<file path="config.mk">
export PLATFORM = asap7
export DESIGN_NAME = tt_um_marno_compose_flat
export DESIGN_NICKNAME = d
export VERILOG_FILES = /design/src/rtl/tt_um_marno_compose_if.sv /design/src/rtl/tt_um_marno_compose.sv /design/src/flat_wrapper.sv
export SDC_FILE = /design/constraint.sdc
export NUM_CORES = 1
export LEC_CHECK = 0
export BUFFER_PORTS_ARGS = -buffer_cell BUFx4_ASAP7_75t_R
export CAP_MARGIN = 5
export CORE_MARGIN = 1
export CORE_UTILIZATION = 35
export CORNER = BC
export CTS_CLUSTER_DIAMETER = 25
export DETAILED_ROUTE_END_ITERATION = 8
export GPL_ROUTABILITY_DRIVEN = 0
export PLACE_DENSITY = 0.57
export SLEW_MARGIN = 20
export SYNTH_ARGS = -nofsm -noshare
export SYNTH_HDL_FRONTEND = slang
export SYNTH_SLANG_ARGS = --single-unit
</file>
<file path="constraint.sdc">
# times in ps, capacitances in fF
create_clock -name clk -period 660 [get_ports clk]
set_input_delay 33 -clock clk [delete_from_list [all_inputs] [get_ports clk]]
set_output_delay 33 -clock clk [all_outputs]
set_load 1 [all_outputs]
</file>
<file path="src/rtl/tt_um_marno_compose_if.sv">
`default_nettype none
// ============================================================================
// Module      : tt_um_marno_compose_if
// Description : Tiny Tapeout pin bundle for the compose tile.
//               master  : drives the dedicated/bidir inputs (harness side)
//               slave   : the tile itself
//               ui_in   [7:0] dedicated inputs
//               uo_out  [7:0] dedicated outputs
//               uio_in  [7:0] bidir inputs (unused by the tile)
//               uio_out [7:0] bidir outputs
//               uio_oe  [7:0] bidir output enables
//               ena           tile enable (unused by the tile)
// Revision    : 1.0 - initial release
// ============================================================================
interface tt_um_marno_compose_if;
    logic [7:0] ui_in;
    logic [7:0] uo_out;
    logic [7:0] uio_in;
    logic [7:0] uio_out;
    logic [7:0] uio_oe;
    logic       ena;

    modport master (
        output ui_in,
        output uio_in,
        output ena,
        input  uo_out,
        input  uio_out,
        input  uio_oe
    );

    modport slave (
        input  ui_in,
        input  uio_in,
        input  ena,
        output uo_out,
        output uio_out,
        output uio_oe
    );
endinterface
`default_nettype wire

</file>
<file path="src/rtl/tt_um_marno_compose.sv">
`default_nettype none
// ============================================================================
// Module      : seg7decoder
// Description : Hex nibble to 7-segment pattern, bit order {g,f,e,d,c,b,a},
//               active-high segments.
//               value    [3:0] nibble in
//               segments [6:0] segment pattern out
// Revision    : 1.0 - initial release
// ============================================================================
module seg7decoder (
    input  wire logic [3:0] value,
    output logic      [6:0] segments
);
    always_comb begin
        segments = 7'b0000000;
        case (value)
            4'h0: segments = 7'b0111111;
            4'h1: segments = 7'b0000110;
            4'h2: segments = 7'b1011011;
            4'h3: segments = 7'b1001111;
            4'h4: segments = 7'b1100110;
            4'h5: segments = 7'b1101101;
            4'h6: segments = 7'b1111101;
            4'h7: segments = 7'b0000111;
            4'h8: segments = 7'b1111111;
            4'h9: segments = 7'b1101111;
            4'hA: segments = 7'b1110111;
            4'hB: segments = 7'b1111100;
            4'hC: segments = 7'b0111001;
            4'hD: segments = 7'b1011110;
            4'hE: segments = 7'b1111001;
            4'hF: segments = 7'b1110001;
            default: segments = 7'b0000000;
        endcase
    end
endmodule

// ============================================================================
// Module      : tt_um_marno_compose
// Description : Running-product calculator. Factor digits entered on the
//               switches are multiplied into a 16-bit product with a
//               shift-and-add multiplier (one factor bit per clock). The
//               product is shown MSB nibble first on the 7-segment display,
//               one nibble per display slot, followed by a blank slot.
//               clk           clock
//               rst_n         asynchronous active-low reset
//               bus.ui_in     [3:0] factor digit, [5] uio byte select,
//                             [6] clear (level), [7] enter (rising edge)
//               bus.uo_out    [6:0] segments, [7] status flag
//               bus.uio_out   product low/high byte, chosen by ui_in[5]
//               bus.uio_oe    all outputs enabled
//               Optional: define COMPOSE_PRIME_ONLY_EN to accept only prime
//               digits (2,3,5,7,B,D); rejected digits raise a sticky flag
//               that is ORed into uo_out[7].
// Revision    : 1.0 - initial release
// ============================================================================
module tt_um_marno_compose #(
    parameter logic [23:0] MAX_COUNT = 24'd10_000_000
) (
    input  wire logic             clk,
    input  wire logic             rst_n,
    tt_um_marno_compose_if.slave  bus
);

    typedef enum logic [0:0] {
        ST_IDLE = 1'b0,
        ST_MUL  = 1'b1
    } state_t;

    localparam logic [2:0] C_SLOT_BLANK = 3'd4;

    state_t      r_state;
    logic [15:0] r_product;
    logic        r_ovf;
    logic [3:0]  r_factor;
    logic [19:0] r_acc;
    logic [1:0]  r_idx;

    logic        r_clr_s1;
    logic        r_clr_s2;
    logic        r_ent_s1;
    logic        r_ent_s2;
    logic        r_ent_prev;

    logic [23:0] r_cnt;
    logic [2:0]  r_slot;

    logic        w_clr;
    logic        w_enter_rise;
    logic [3:0]  w_digit;
    logic        w_accept;
    logic [19:0] w_partial;
    logic [19:0] w_acc_next;
    logic        w_restart;
    logic        w_flag;
    logic [3:0]  w_nibble;
    logic [6:0]  w_seg;
    logic        w_unused;

    assign w_unused     = &{1'b0, bus.uio_in, bus.ena, bus.ui_in[4]};

    assign w_clr        = r_clr_s2;
    assign w_enter_rise = r_ent_s2 & ~r_ent_prev;
    // The digit is sampled unsynchronized; the user holds the switches
    // steady well before pressing enter, so only enter/clear need syncing.
    assign w_digit      = bus.ui_in[3:0];

`ifdef COMPOSE_PRIME_ONLY_EN
    always_comb begin
        w_accept = 1'b0;
        case (w_digit)
            4'h2, 4'h3, 4'h5, 4'h7, 4'hB, 4'hD: w_accept = 1'b1;
            default:                            w_accept = 1'b0;
        endcase
    end
`else
    assign w_accept = (w_digit != 4'h0);
`endif

    // Shift-and-add step: bit r_idx of the factor selects product << r_idx.
    // A 4-bit factor times a 16-bit product always fits in 20 bits.
    assign w_partial  = r_factor[r_idx] ? ({4'b0000, r_product} << r_idx) : 20'd0;
    assign w_acc_next = r_acc + w_partial;

    // Display restarts whenever the shown value changes: on clear, or on the
    // final multiply step that writes the product (clear wins if both).
    assign w_restart  = w_clr || ((r_state == ST_MUL) && (r_idx == 2'd3));

    // ------------------------------------------------------------------
    // Input synchronizers and multiply state machine
    // ------------------------------------------------------------------
    always_ff @(posedge clk or negedge rst_n) begin
        if (!rst_n) begin
            r_clr_s1   <= 1'b0;
            r_clr_s2   <= 1'b0;
            r_ent_s1   <= 1'b0;
            r_ent_s2   <= 1'b0;
            r_ent_prev <= 1'b0;
            r_state    <= ST_IDLE;
            r_product  <= 16'h0001;
            r_ovf      <= 1'b0;
            r_factor   <= 4'h0;
            r_acc      <= 20'd0;
            r_idx      <= 2'd0;
        end else begin
            r_clr_s1   <= bus.ui_in[6];
            r_clr_s2   <= r_clr_s1;
            r_ent_s1   <= bus.ui_in[7];
            r_ent_s2   <= r_ent_s1;
            r_ent_prev <= r_ent_s2;

            case (r_state)
                ST_IDLE: begin
                    if (w_clr) begin
                        r_product <= 16'h0001;
                        r_ovf     <= 1'b0;
                    end else if (w_enter_rise && w_accept) begin
                        r_factor <= w_digit;
                        r_acc    <= 20'd0;
                        r_idx    <= 2'd0;
                        r_state  <= ST_MUL;
                    end
                end
                ST_MUL: begin
                    if (w_clr) begin
                        r_product <= 16'h0001;
                        r_ovf     <= 1'b0;
                        r_state   <= ST_IDLE;
                    end else begin
                        r_acc <= w_acc_next;
                        r_idx <= r_idx + 2'd1;
                        if (r_idx == 2'd3) begin
                            r_product <= w_acc_next[15:0];
                            r_ovf     <= r_ovf | (w_acc_next[19:16] != 4'h0);
                            r_state   <= ST_IDLE;
                        end
                    end
                end
                default: r_state <= ST_IDLE;
            endcase
        end
    end

`ifdef COMPOSE_PRIME_ONLY_EN
    // Sticky reject: set by a refused nonzero digit taken in IDLE, cleared
    // by the next accepted digit or by clear.
    logic r_reject;

    always_ff @(posedge clk or negedge rst_n) begin
        if (!rst_n) begin
            r_reject <= 1'b0;
        end else if (w_clr) begin
            r_reject <= 1'b0;
        end else if ((r_state == ST_IDLE) && w_enter_rise && (w_digit != 4'h0)) begin
            r_reject <= ~w_accept;
        end
    end

    assign w_flag = r_ovf | r_reject;
`else
    assign w_flag = r_ovf;
`endif

    // ------------------------------------------------------------------
    // Display slot rotation
    // ------------------------------------------------------------------
    always_ff @(posedge clk or negedge rst_n) begin
        if (!rst_n) begin
            r_cnt  <= 24'd0;
            r_slot <= 3'd0;
        end else if (w_restart) begin
            r_cnt  <= 24'd0;
            r_slot <= 3'd0;
        end else if (r_cnt == MAX_COUNT - 24'd1) begin
            r_cnt  <= 24'd0;
            r_slot <= (r_slot == C_SLOT_BLANK) ? 3'd0 : r_slot + 3'd1;
        end else begin
            r_cnt  <= r_cnt + 24'd1;
        end
    end

    always_comb begin
        w_nibble = 4'h0;
        case (r_slot)
            3'd0:    w_nibble = r_product[15:12];
            3'd1:    w_nibble = r_product[11:8];
            3'd2:    w_nibble = r_product[7:4];
            3'd3:    w_nibble = r_product[3:0];
            default: w_nibble = 4'h0;
        endcase
    end

    seg7decoder u_seg7decoder (
        .value    (w_nibble),
        .segments (w_seg)
    );

    assign bus.uo_out  = {w_flag, (r_slot == C_SLOT_BLANK) ? 7'b0000000 : w_seg};
    assign bus.uio_out = bus.ui_in[5] ? r_product[15:8] : r_product[7:0];
    assign bus.uio_oe  = 8'hFF;

endmodule
`default_nettype wire

</file>
<file path="src/flat_wrapper.sv">
// flat-port wrapper written by rule: the top's interface ports become plain ports
module tt_um_marno_compose_flat 
#(
    parameter logic [23:0] MAX_COUNT = 24'd10_000_000
)
  (clk, rst_n, bus_ui_in, bus_uio_in, bus_ena, bus_uo_out, bus_uio_out, bus_uio_oe);
  tt_um_marno_compose_if bus_i ();
  input  wire logic clk;
  input  wire logic rst_n;
  input wire logic [$bits(bus_i.ui_in)-1:0] bus_ui_in;
  input wire logic [$bits(bus_i.uio_in)-1:0] bus_uio_in;
  input wire logic [$bits(bus_i.ena)-1:0] bus_ena;
  output wire logic [$bits(bus_i.uo_out)-1:0] bus_uo_out;
  output wire logic [$bits(bus_i.uio_out)-1:0] bus_uio_out;
  output wire logic [$bits(bus_i.uio_oe)-1:0] bus_uio_oe;
  assign bus_i.ui_in = bus_ui_in;
  assign bus_i.uio_in = bus_uio_in;
  assign bus_i.ena = bus_ena;
  assign bus_uo_out = bus_i.uo_out;
  assign bus_uio_out = bus_i.uio_out;
  assign bus_uio_oe = bus_i.uio_oe;
  tt_um_marno_compose #(.MAX_COUNT(MAX_COUNT)) u_core (.clk(clk), .rst_n(rst_n), .bus(bus_i));
endmodule
</file>
==> results_dict.tcl, run 1 <==
set metrics [dict create \
    p_per_area_nw_per_um2 4030 \
    layout.nets 794 \
    cap_violations 0 \
    vdd_drop_max_v 0.00125 \
    status "finished, final reports clean" \
    routed_wl_um 2140 \
    core-area_um2 265 \
    m2_length_um 926 \
    fmax_mhz 2270 \
    worstSetupStartpointType "flip-flop" \
    cp.required_ps 696 \
    clock_path_buffers 2 \
    crit_type "reg -> reg" \
    vias_per_cell 7.63 \
    ant_nets 0 \
    remaining_drc_errors 0 \
    slew_headroom_pct 37.4 \
    yosysMostFrequentCell "DFFASRHQNx1" \
    grt_max_degree 77 \
    syn_inst 702 \
    htree_levels 3 \
    die_w_um 18.4 \
    netlist_top_cells_count "DFFASRHQNx1 (76), BUFx2 (54), NAND2x1 (53)" \
    cts_tree "built" \
    r2r_cells 11 \
    yosys_most_used_dff "DFFASRHQNx1" \
    synth_seq_cells 76 \
    io_pins 43 \
    timing.hold.ws_ps 5.46 \
    synth.top_cell.area_share_pct 30.5 \
    fillers 1345 \
    path_clk_slew_ps 21 \
    final_hold_viol_count 0 \
    dp_hpwl_um 1490 \
    m3RoutedLength_um 1060 \
    row_count 60 \
    cellLeakagePower_nw 58.6 \
    first_pass_iters 4 \
    yosys-top-cells-area "DFFASRHQNx1 (30%), OA21x2 (5.2%), XNOR2x2 (5.1%)" \
    cts_buffers 9 \
    skew_ps 4.41 \
    worst_pin_slew_ps 200 \
    die-area_um2 340 \
    port-buffer-count 24 \
    drtIter0Drc 194 \
    worstSetupEndpointType "flip-flop" \
    detail_route.wl_per_cell_um 2.38 \
    ys_seq_area_share_pct 30.5 \
    clk_latency_ps 51 \
    grt_pass1_wl_um 3260 \
    cts_sinks 76 \
    grt_util_all_layers_pct 7.47 \
    syn_area_per_cell_um2 0.135 \
    min_period_over_period_pct 66.9 \
    diodes 0 \
    grt_pass1_vias 5988 \
    hold_class "in -> async" \
    setup_viol 0 \
    timing.final.crit_period_ps 441 \
    wl_m4_um 117 \
    slew_violations 0 \
    die_h_um 18.4 \
    synthArstFlopShare_pct 100 \
    yosysWarnings 1 \
    synth_area_leader_cell "DFFASRHQNx1" \
    syn2layout_area_growth_pct 8.75 \
    arrival_ps 478 \
    syn-cell-area_um2 94.5 \
    setup_tns_ps 0 \
    path_max_fanout 42 \
    initial_utilization_pct 35.6 \
    root_buffer "BUFx4" \
    yosys.cell_types.count 43 \
    grt_overflow 0 \
    vias 6870 \
    rsz0062_at_grt "false" \
    drive_above_1_share_pct 36.5 \
]
==> worst max-delay path: stages (launching register included) <==
cell	delay, ps
DFFASRHQNx1	41
BUFx3	40
INVx1	89
AND2x2	39
AO22x1	24
OR4x1	36
OR4x1	31
OA211x2	34
OA211x2	27
NAND2x1	10
AO221x1	24
OA31x2	19
==> kinds of logic after synthesis <==
kind of cell               synth area share [%]
xor gates and xnor gates                   7.14
and+or+nand+nor                            26.1
adders and majority gates                  1.81
AOI/OAI and AO/OA                          27.7
DFF                                        30.5
buffers and inverters                      6.73
other                                    0.0463
==> metal layers <==
metal	share of wire, %	global-route usage, %	up-vias
M7	0	0	-
M6	0	0	0
M5	1.5	1.44	2
M4	5.5	0.958	34
M3	50	15.0	295
M2	43	19.0	3960
M1	-	-	2579
==> flip-flops by register name, summed over array words and instances, names as in the netlist <==
name and count:
u_core.r_state 1, u_core.r_cnt 24, u_core.r_ent_prev 1, u_core.r_factor 4, u_core.r_acc 20, u_core.r_ent_s2 1
u_core.r_ent_s1 1, u_core.r_product 16, u_core.r_clr_s1 1, u_core.r_clr_s2 1, u_core.r_idx 2, u_core.r_ovf 1
u_core.r_slot 3
==> layout make-up <==
class | count | area (um2) | share of cell area (%)
tie | 84 | 3.67 | 3.58
sequential | 76 | 28.8 | 28.0
clock buffer | 9 | 0.919 | 0.894
tap | 120 | 3.50 | 3.41
inverter | 52 | 2.27 | 2.21
clock inverter | 7 | 1.09 | 1.06
timing repair buffer | 34 | 3.21 | 3.12
multi-input combinational | 518 | 59.3 | 57.7
==> through the flow <==
stage	std cells	setup WS [ps]	instance area (um2)	power [mW]	util, %
2_1_floorplan	785	309	98.1	0.281	-
3_3_place_gp	876	221	100	0.299	37.8
3_5_place_dp	876	222	100	0.298	37.8
4_1_cts	899	219	103	0.414	38.7
5_1_grt	900	206	103	0.429	38.8
6_report	900	219	103	0.414	38.8
==> final timing paths <==
check                      slack (ps)            start                  end
min in group clk                    8     bus_ui_in[7]      u_core.r_ent_s1
max in group asynchronous         571            rst_n  u_core.r_product[0]
min reg2reg                        31  u_core.r_clr_s1      u_core.r_clr_s2
max                               219  u_core.r_idx[0]         u_core.r_ovf
max reg2reg                       219  u_core.r_idx[0]         u_core.r_ovf
min                                 5            rst_n      u_core.r_acc[4]
==> layout by cell type, fill, tap and decap left out, types with 7 or more instances in the layout <==
cell / synthesis / final
XNOR2x2: 30 / 30
NAND3x1: 7 / 7
OAI21x1: 15 / 15
NAND2x1: 53 / 53
BUFx4: 0 / 33
AO21x1: 35 / 35
AO32x1: 19 / 19
DFFASRHQNx1: 76 / 76
MAJx2: 13 / 13
OA31x2: 11 / 11
AND2x2: 30 / 30
OR4x1: 31 / 31
AO211x2: 12 / 12
XOR2x2: 11 / 11
INVx1: 52 / 52
OR2x2: 33 / 33
AND3x1: 37 / 37
OA21x2: 48 / 48
AO22x1: 8 / 8
TIEHIx1: 1 / 84
OA211x2: 21 / 21
OR3x1: 32 / 32
BUFx2: 54 / 8
NOR2x1: 12 / 12
AO31x2: 10 / 10
==> report_power, final <==
part	switching (mW)	internal (mW)	total (mW)	leakage, nW
sequential	0.0201	0.114	0.135	7.81
combinational	0.0997	0.0633	0.163	49.6
clock	0.0754	0.0410	0.116	1.20
total	0.195	0.219	0.414	58.6
==> what timing repair did <==
| action | CTS | global route |
|---|---|---|
| hold endpoints to repair | 5 | 1 |
| setup buffers | 0 | 0 |
| gates resized for setup | 0 | 0 |
| hold buffers | 7 | 1 |
Power figures use the tool's default switching activity.
==> run 2: changes to the inputs <==
- clock period: 660 -> 460 ps (I/O delays scaled with it)
==> run 2 against run 1 <==
Worst hold slack gained 4.9 ps. Worst setup slack lost 130 ps. Count of clock-buffer cells in the layout up 1. Fmax grew 18%. Critical path depth decreased by 1. Sequential power grew 42%. Register-to-register slack got worse by 130 ps. Largest power group unchanged.
==> results_dict.tcl, run 2 (synthesis results as in run 1) <==
set metrics [dict create \
    status "finished, final reports clean" \
    drtIter0Drc 197 \
    worstReg2RegStart "u_core.r_cnt[0]" \
    hold_buffers 14 \
    hold_class "in -> reg" \
    crit_type "reg -> reg" \
    r2r_cells 10 \
    largestRegisters "u_core.r_cnt (24), u_core.r_acc (20), u_core.r_product (16)" \
    io_pins 43 \
    skew_ps 4.01 \
    r2r-end "u_core.r_cnt[23]" \
    die_w_um 18.4 \
    core-area_um2 265 \
    min_period_over_period_pct 81.6 \
    slew_violations 0 \
    setup_tns_ps 0 \
    cts_sinks 76 \
    grt_max_degree 77 \
    slew_headroom_pct 45.2 \
    timing.hold.ws_ps 10.4 \
    cts_tree "built" \
    cts_buffers 9 \
    htree_levels 3 \
    min_path_cells 5 \
    clock_path_buffers 2 \
    fmax_mhz 2670 \
    syn2layout_area_growth_pct 9.89 \
    cts_setup_buffers 0 \
    grt_pass1_vias 6074 \
    vdd_drop_max_v 0.00164 \
    port-buffer-count 24 \
    hold_path_startpoint "bus_ui_in[3]" \
    worstSetupStartpointType "flip-flop" \
    cellLeakagePower_nw 59.5 \
    fin_util_pct 39.2 \
    row_count 60 \
    final_cell_area_um2 104 \
    p_per_area_nw_per_um2 5910 \
    worstSetupEndpointType "flip-flop" \
    first_pass_iters 4 \
    r2r_slack_ps 85 \
    final_common_cell "TIEHIx1" \
    root_buffer "BUFx4" \
    ant_nets 0 \
    arrival_ps 411 \
    routed_wl_um 2130 \
    final_cell_mix "TIEHIx1 (84), DFFASRHQNx1 (76), NAND2x1 (53)" \
    grt_overflow 0 \
    largest_reg_flops 24 \
    remaining_drc_errors 0 \
    total_power_mw 0.613 \
    detail_route.wl_per_cell_um 2.34 \
    regMostFlops "u_core.r_cnt" \
    die-area_um2 340 \
    clk_latency_ps 50 \
    die_h_um 18.4 \
    cp.required_ps 496 \
    drive_above_1_share_pct 37.3 \
    vias_per_cell 7.66 \
    path_clk_slew_ps 20 \
    grt_util_all_layers_pct 7.51 \
    grt_pass1_wl_um 3270 \
    final_hold_viol_count 0 \
    rsz0062_at_grt "false" \
    layout.nets 804 \
    cts_resized 0 \
    initial_utilization_pct 35.6 \
    diodes 0 \
    hold_end "u_core.r_factor[3]" \
    setup_viol 0 \
    cap_violations 0 \
    vias 6973 \
    worst_pin_slew_ps 175 \
    dpl_cell_area_um2 101 \
    dp_hpwl_um 1510 \
    path_max_fanout 8 \
    timing.final.crit_period_ps 375 \
]
[run 2: worst max-delay path by stage]
stage / start / endpoint / slack (ps)
after CTS: u_core.r_cnt[0] / u_core.r_cnt[23] / 87
final: u_core.r_cnt[0] / u_core.r_cnt[23] / 85
after global routing: u_core.r_idx[0] / u_core.r_ovf / 75
after global placement: u_core.r_cnt[0] / u_core.r_cnt[23] / 91
after floorplan: u_core.r_cnt[0] / u_core.r_cnt[23] / 109
after detailed placement: u_core.r_cnt[0] / u_core.r_cnt[23] / 91
[run 2: report_power, final]
part | switching, mW | internal [mW]
clock | 0.108 | 0.0728
sequential | 0.0281 | 0.164
combinational | 0.145 | 0.0954
[run 2: area by class of cell]
type	count	area [um2]
Fill cell	1361	161
Tie cell	84	3.67
Multi-Input combinational cell	518	59.3
Timing Repair Buffer	44	4.10
Sequential cell	76	28.8
Clock inverter	6	1.05
Tap cell	120	3.50
Clock buffer	10	1.15
Inverter	52	2.27
[run 2: critical path, cell delays in order (launching register included)]
cell	delay, ps
DFFASRHQNx1	56
OR5x1	46
OR3x1	41
OR3x2	35
OR4x2	37
OR3x2	30
OR3x2	31
OR4x2	36
OR2x2	21
XNOR2x1	10
AND2x4	15
[run 2: metrics by stage]
| step | std cells | setup slack [ps] |
|---|---|---|
| 2_1_floorplan | 785 | 109 |
| 3_3_place_gp | 879 | 90.9 |
| 3_5_place_dp | 879 | 90.6 |
| 4_1_cts | 909 | 86.6 |
| 5_1_grt | 910 | 74.6 |
| 6_report | 910 | 84.8 |
[run 2: metal layers]
metal,track usage [%],up-vias,routed length [um]
M7,0,-,0
M6,0,0,0
M5,1.35,0,36
M4,1.49,35,153
M3,14.8,349,1050
M2,19.0,3990,895
M1,-,2599,-
==> run 3: changes to the inputs <==
- clock period: 460 -> 359 ps (I/O delays scaled with it)
==> run 3 against run 2 <==
Clock skew up 0.66 ps. First-iteration DRC count grew 4.6%. Worst hold slack lost 8.8 ps. Critical path type unchanged. Power is 30% higher.
==> results_dict.tcl, run 3 (synthesis results as in run 1) <==
set metrics [dict create \
    syn2layout_area_growth_pct 12.0 \
    instances_no_fill 928 \
    die_w_um 18.4 \
    final_cell_area_um2 106 \
    wl_m4_um 116 \
    die_h_um 18.4 \
    row_count 60 \
    core-area_um2 265 \
    rsz0062_at_grt "false" \
    min_period_over_period_pct 96.8 \
    htree_levels 3 \
    slew_headroom_pct 35.3 \
    layout.nets 822 \
    worst_slack_ps 11.5 \
    path_clk_slew_ps 23 \
    dp.cells 897 \
    path_max_fanout 12 \
    timing.hold.ws_ps 1.60 \
    grt_util_all_layers_pct 7.47 \
    slew_violations 0 \
    die-area_um2 340 \
    port-buffer-count 24 \
    grt_pass1_wl_um 3260 \
    clock_path_buffers 2 \
    drive_above_1_share_pct 38.7 \
    vias 7006 \
    cts_tree "built" \
    diodes 0 \
    largestRegisters "u_core.r_cnt (24), u_core.r_acc (20), u_core.r_product (16)" \
    status "finished, final reports clean" \
    worstSetupEndpointType "flip-flop" \
    grt_max_degree 77 \
    fin_util_pct 39.9 \
    fmax_mhz 2880 \
    initial_utilization_pct 35.6 \
    regMostFlops "u_core.r_cnt" \
    remaining_drc_errors 0 \
    setup_tns_ps 0 \
    worst_pin_slew_ps 207 \
    clk_latency_ps 51 \
    final_hold_viol_count 0 \
    cellLeakagePower_nw 61.6 \
    skew_ps 4.67 \
    arrival_ps 384 \
    pre_cts_ws_ps 16.2 \
    p_per_area_nw_per_um2 7530 \
    timing.final.crit_period_ps 347 \
    vdd_drop_max_v 0.00259 \
    dp_hpwl_um 1560 \
    worstSetupStartpointType "flip-flop" \
    cts_buffers 9 \
    m3RoutedLength_um 1070 \
    cp.required_ps 396 \
    grt_pass1_vias 6072 \
    crit_type "reg -> reg" \
    drtIter0Drc 206 \
    m2_length_um 928 \
    cts_sinks 76 \
    root_buffer "BUFx4" \
    detail_route.wl_per_cell_um 2.32 \
    final_common_cell "TIEHIx1" \
    grt_overflow 0 \
    hold_class "in -> async" \
    first_pass_iters 4 \
    total_power_mw 0.797 \
    largest_reg_flops 24 \
    vias_per_cell 7.55 \
    routed_wl_um 2150 \
    cap_violations 0 \
    setup_viol 0 \
    final_cell_mix "TIEHIx1 (84), DFFASRHQNx1 (76), NAND2x1 (53)" \
    io_pins 43 \
    ant_nets 0 \
    dpl_cell_area_um2 102 \
]
## run 3: cell count changes in the layout (fill, tap and decap cells not counted), sizes merged
cell     before  now
INV          56   55
CKINVDC       2    4
BUF          54   71
## run 3: critical path: stages (launching register included)
cell and delay (ps):
DFFASRHQNx1 53, BUFx3 26, AND2x2 22, AO21x1 21
AO22x1 25, OR4x1 37, OR4x1 31, OA211x2 33
OA211x2 27, NAND2x1 10, AO221x1 24, OA31x2 20
## run 3: timing repair
item                      in CTS  in global routing
resized for setup              0                  0
setup buffers                  0                  0
hold buffers                  14                  1
hold endpoints to repair      36                  1
## run 3: metal layers
layer / GRT usage [%] / part of all wire (%)
M7: 0 / 0
M2: 18.6 / 43
M3: 15.1 / 50
M4: 1.13 / 5.4
M6: 0 / 0.19
M5: 1.46 / 1.6
## run 3: path summary, 6_finish.rpt
path | depth (start not counted) | from | slack [ps] | end
worst max-delay path | 11 | u_core.r_idx[1] | 12 | u_core.r_ovf
worst min-delay path | 3 | rst_n | 2 | u_core.r_acc[4]
worst max register to register | 11 | u_core.r_idx[1] | 12 | u_core.r_ovf
worst min register to register | 1 | u_core.r_clr_s1 | 31 | u_core.r_clr_s2
max in group asynchronous | 3 | rst_n | 292 | u_core.r_product[0]
min in group clk | 5 | bus_ui_in[3] | 5 | u_core.r_factor[3]
## run 3: power breakdown
group	switching, mW	internal (mW)	leakage (nW)
clock network	0.147	0.0786	1.32
registers	0.0207	0.210	7.81
logic	0.204	0.136	52.5
## run 3: layout make-up
type / count / area, um2
flip-flops and latches: 76 / 28.8
clock inverters: 7 / 1.57
inverters: 52 / 2.27
well taps: 120 / 3.50
multi-input cells: 518 / 59.3
repair buffers: 62 / 5.79
tie cells: 84 / 3.67
clock buffers: 9 / 0.919
fillers: 1341 / 159
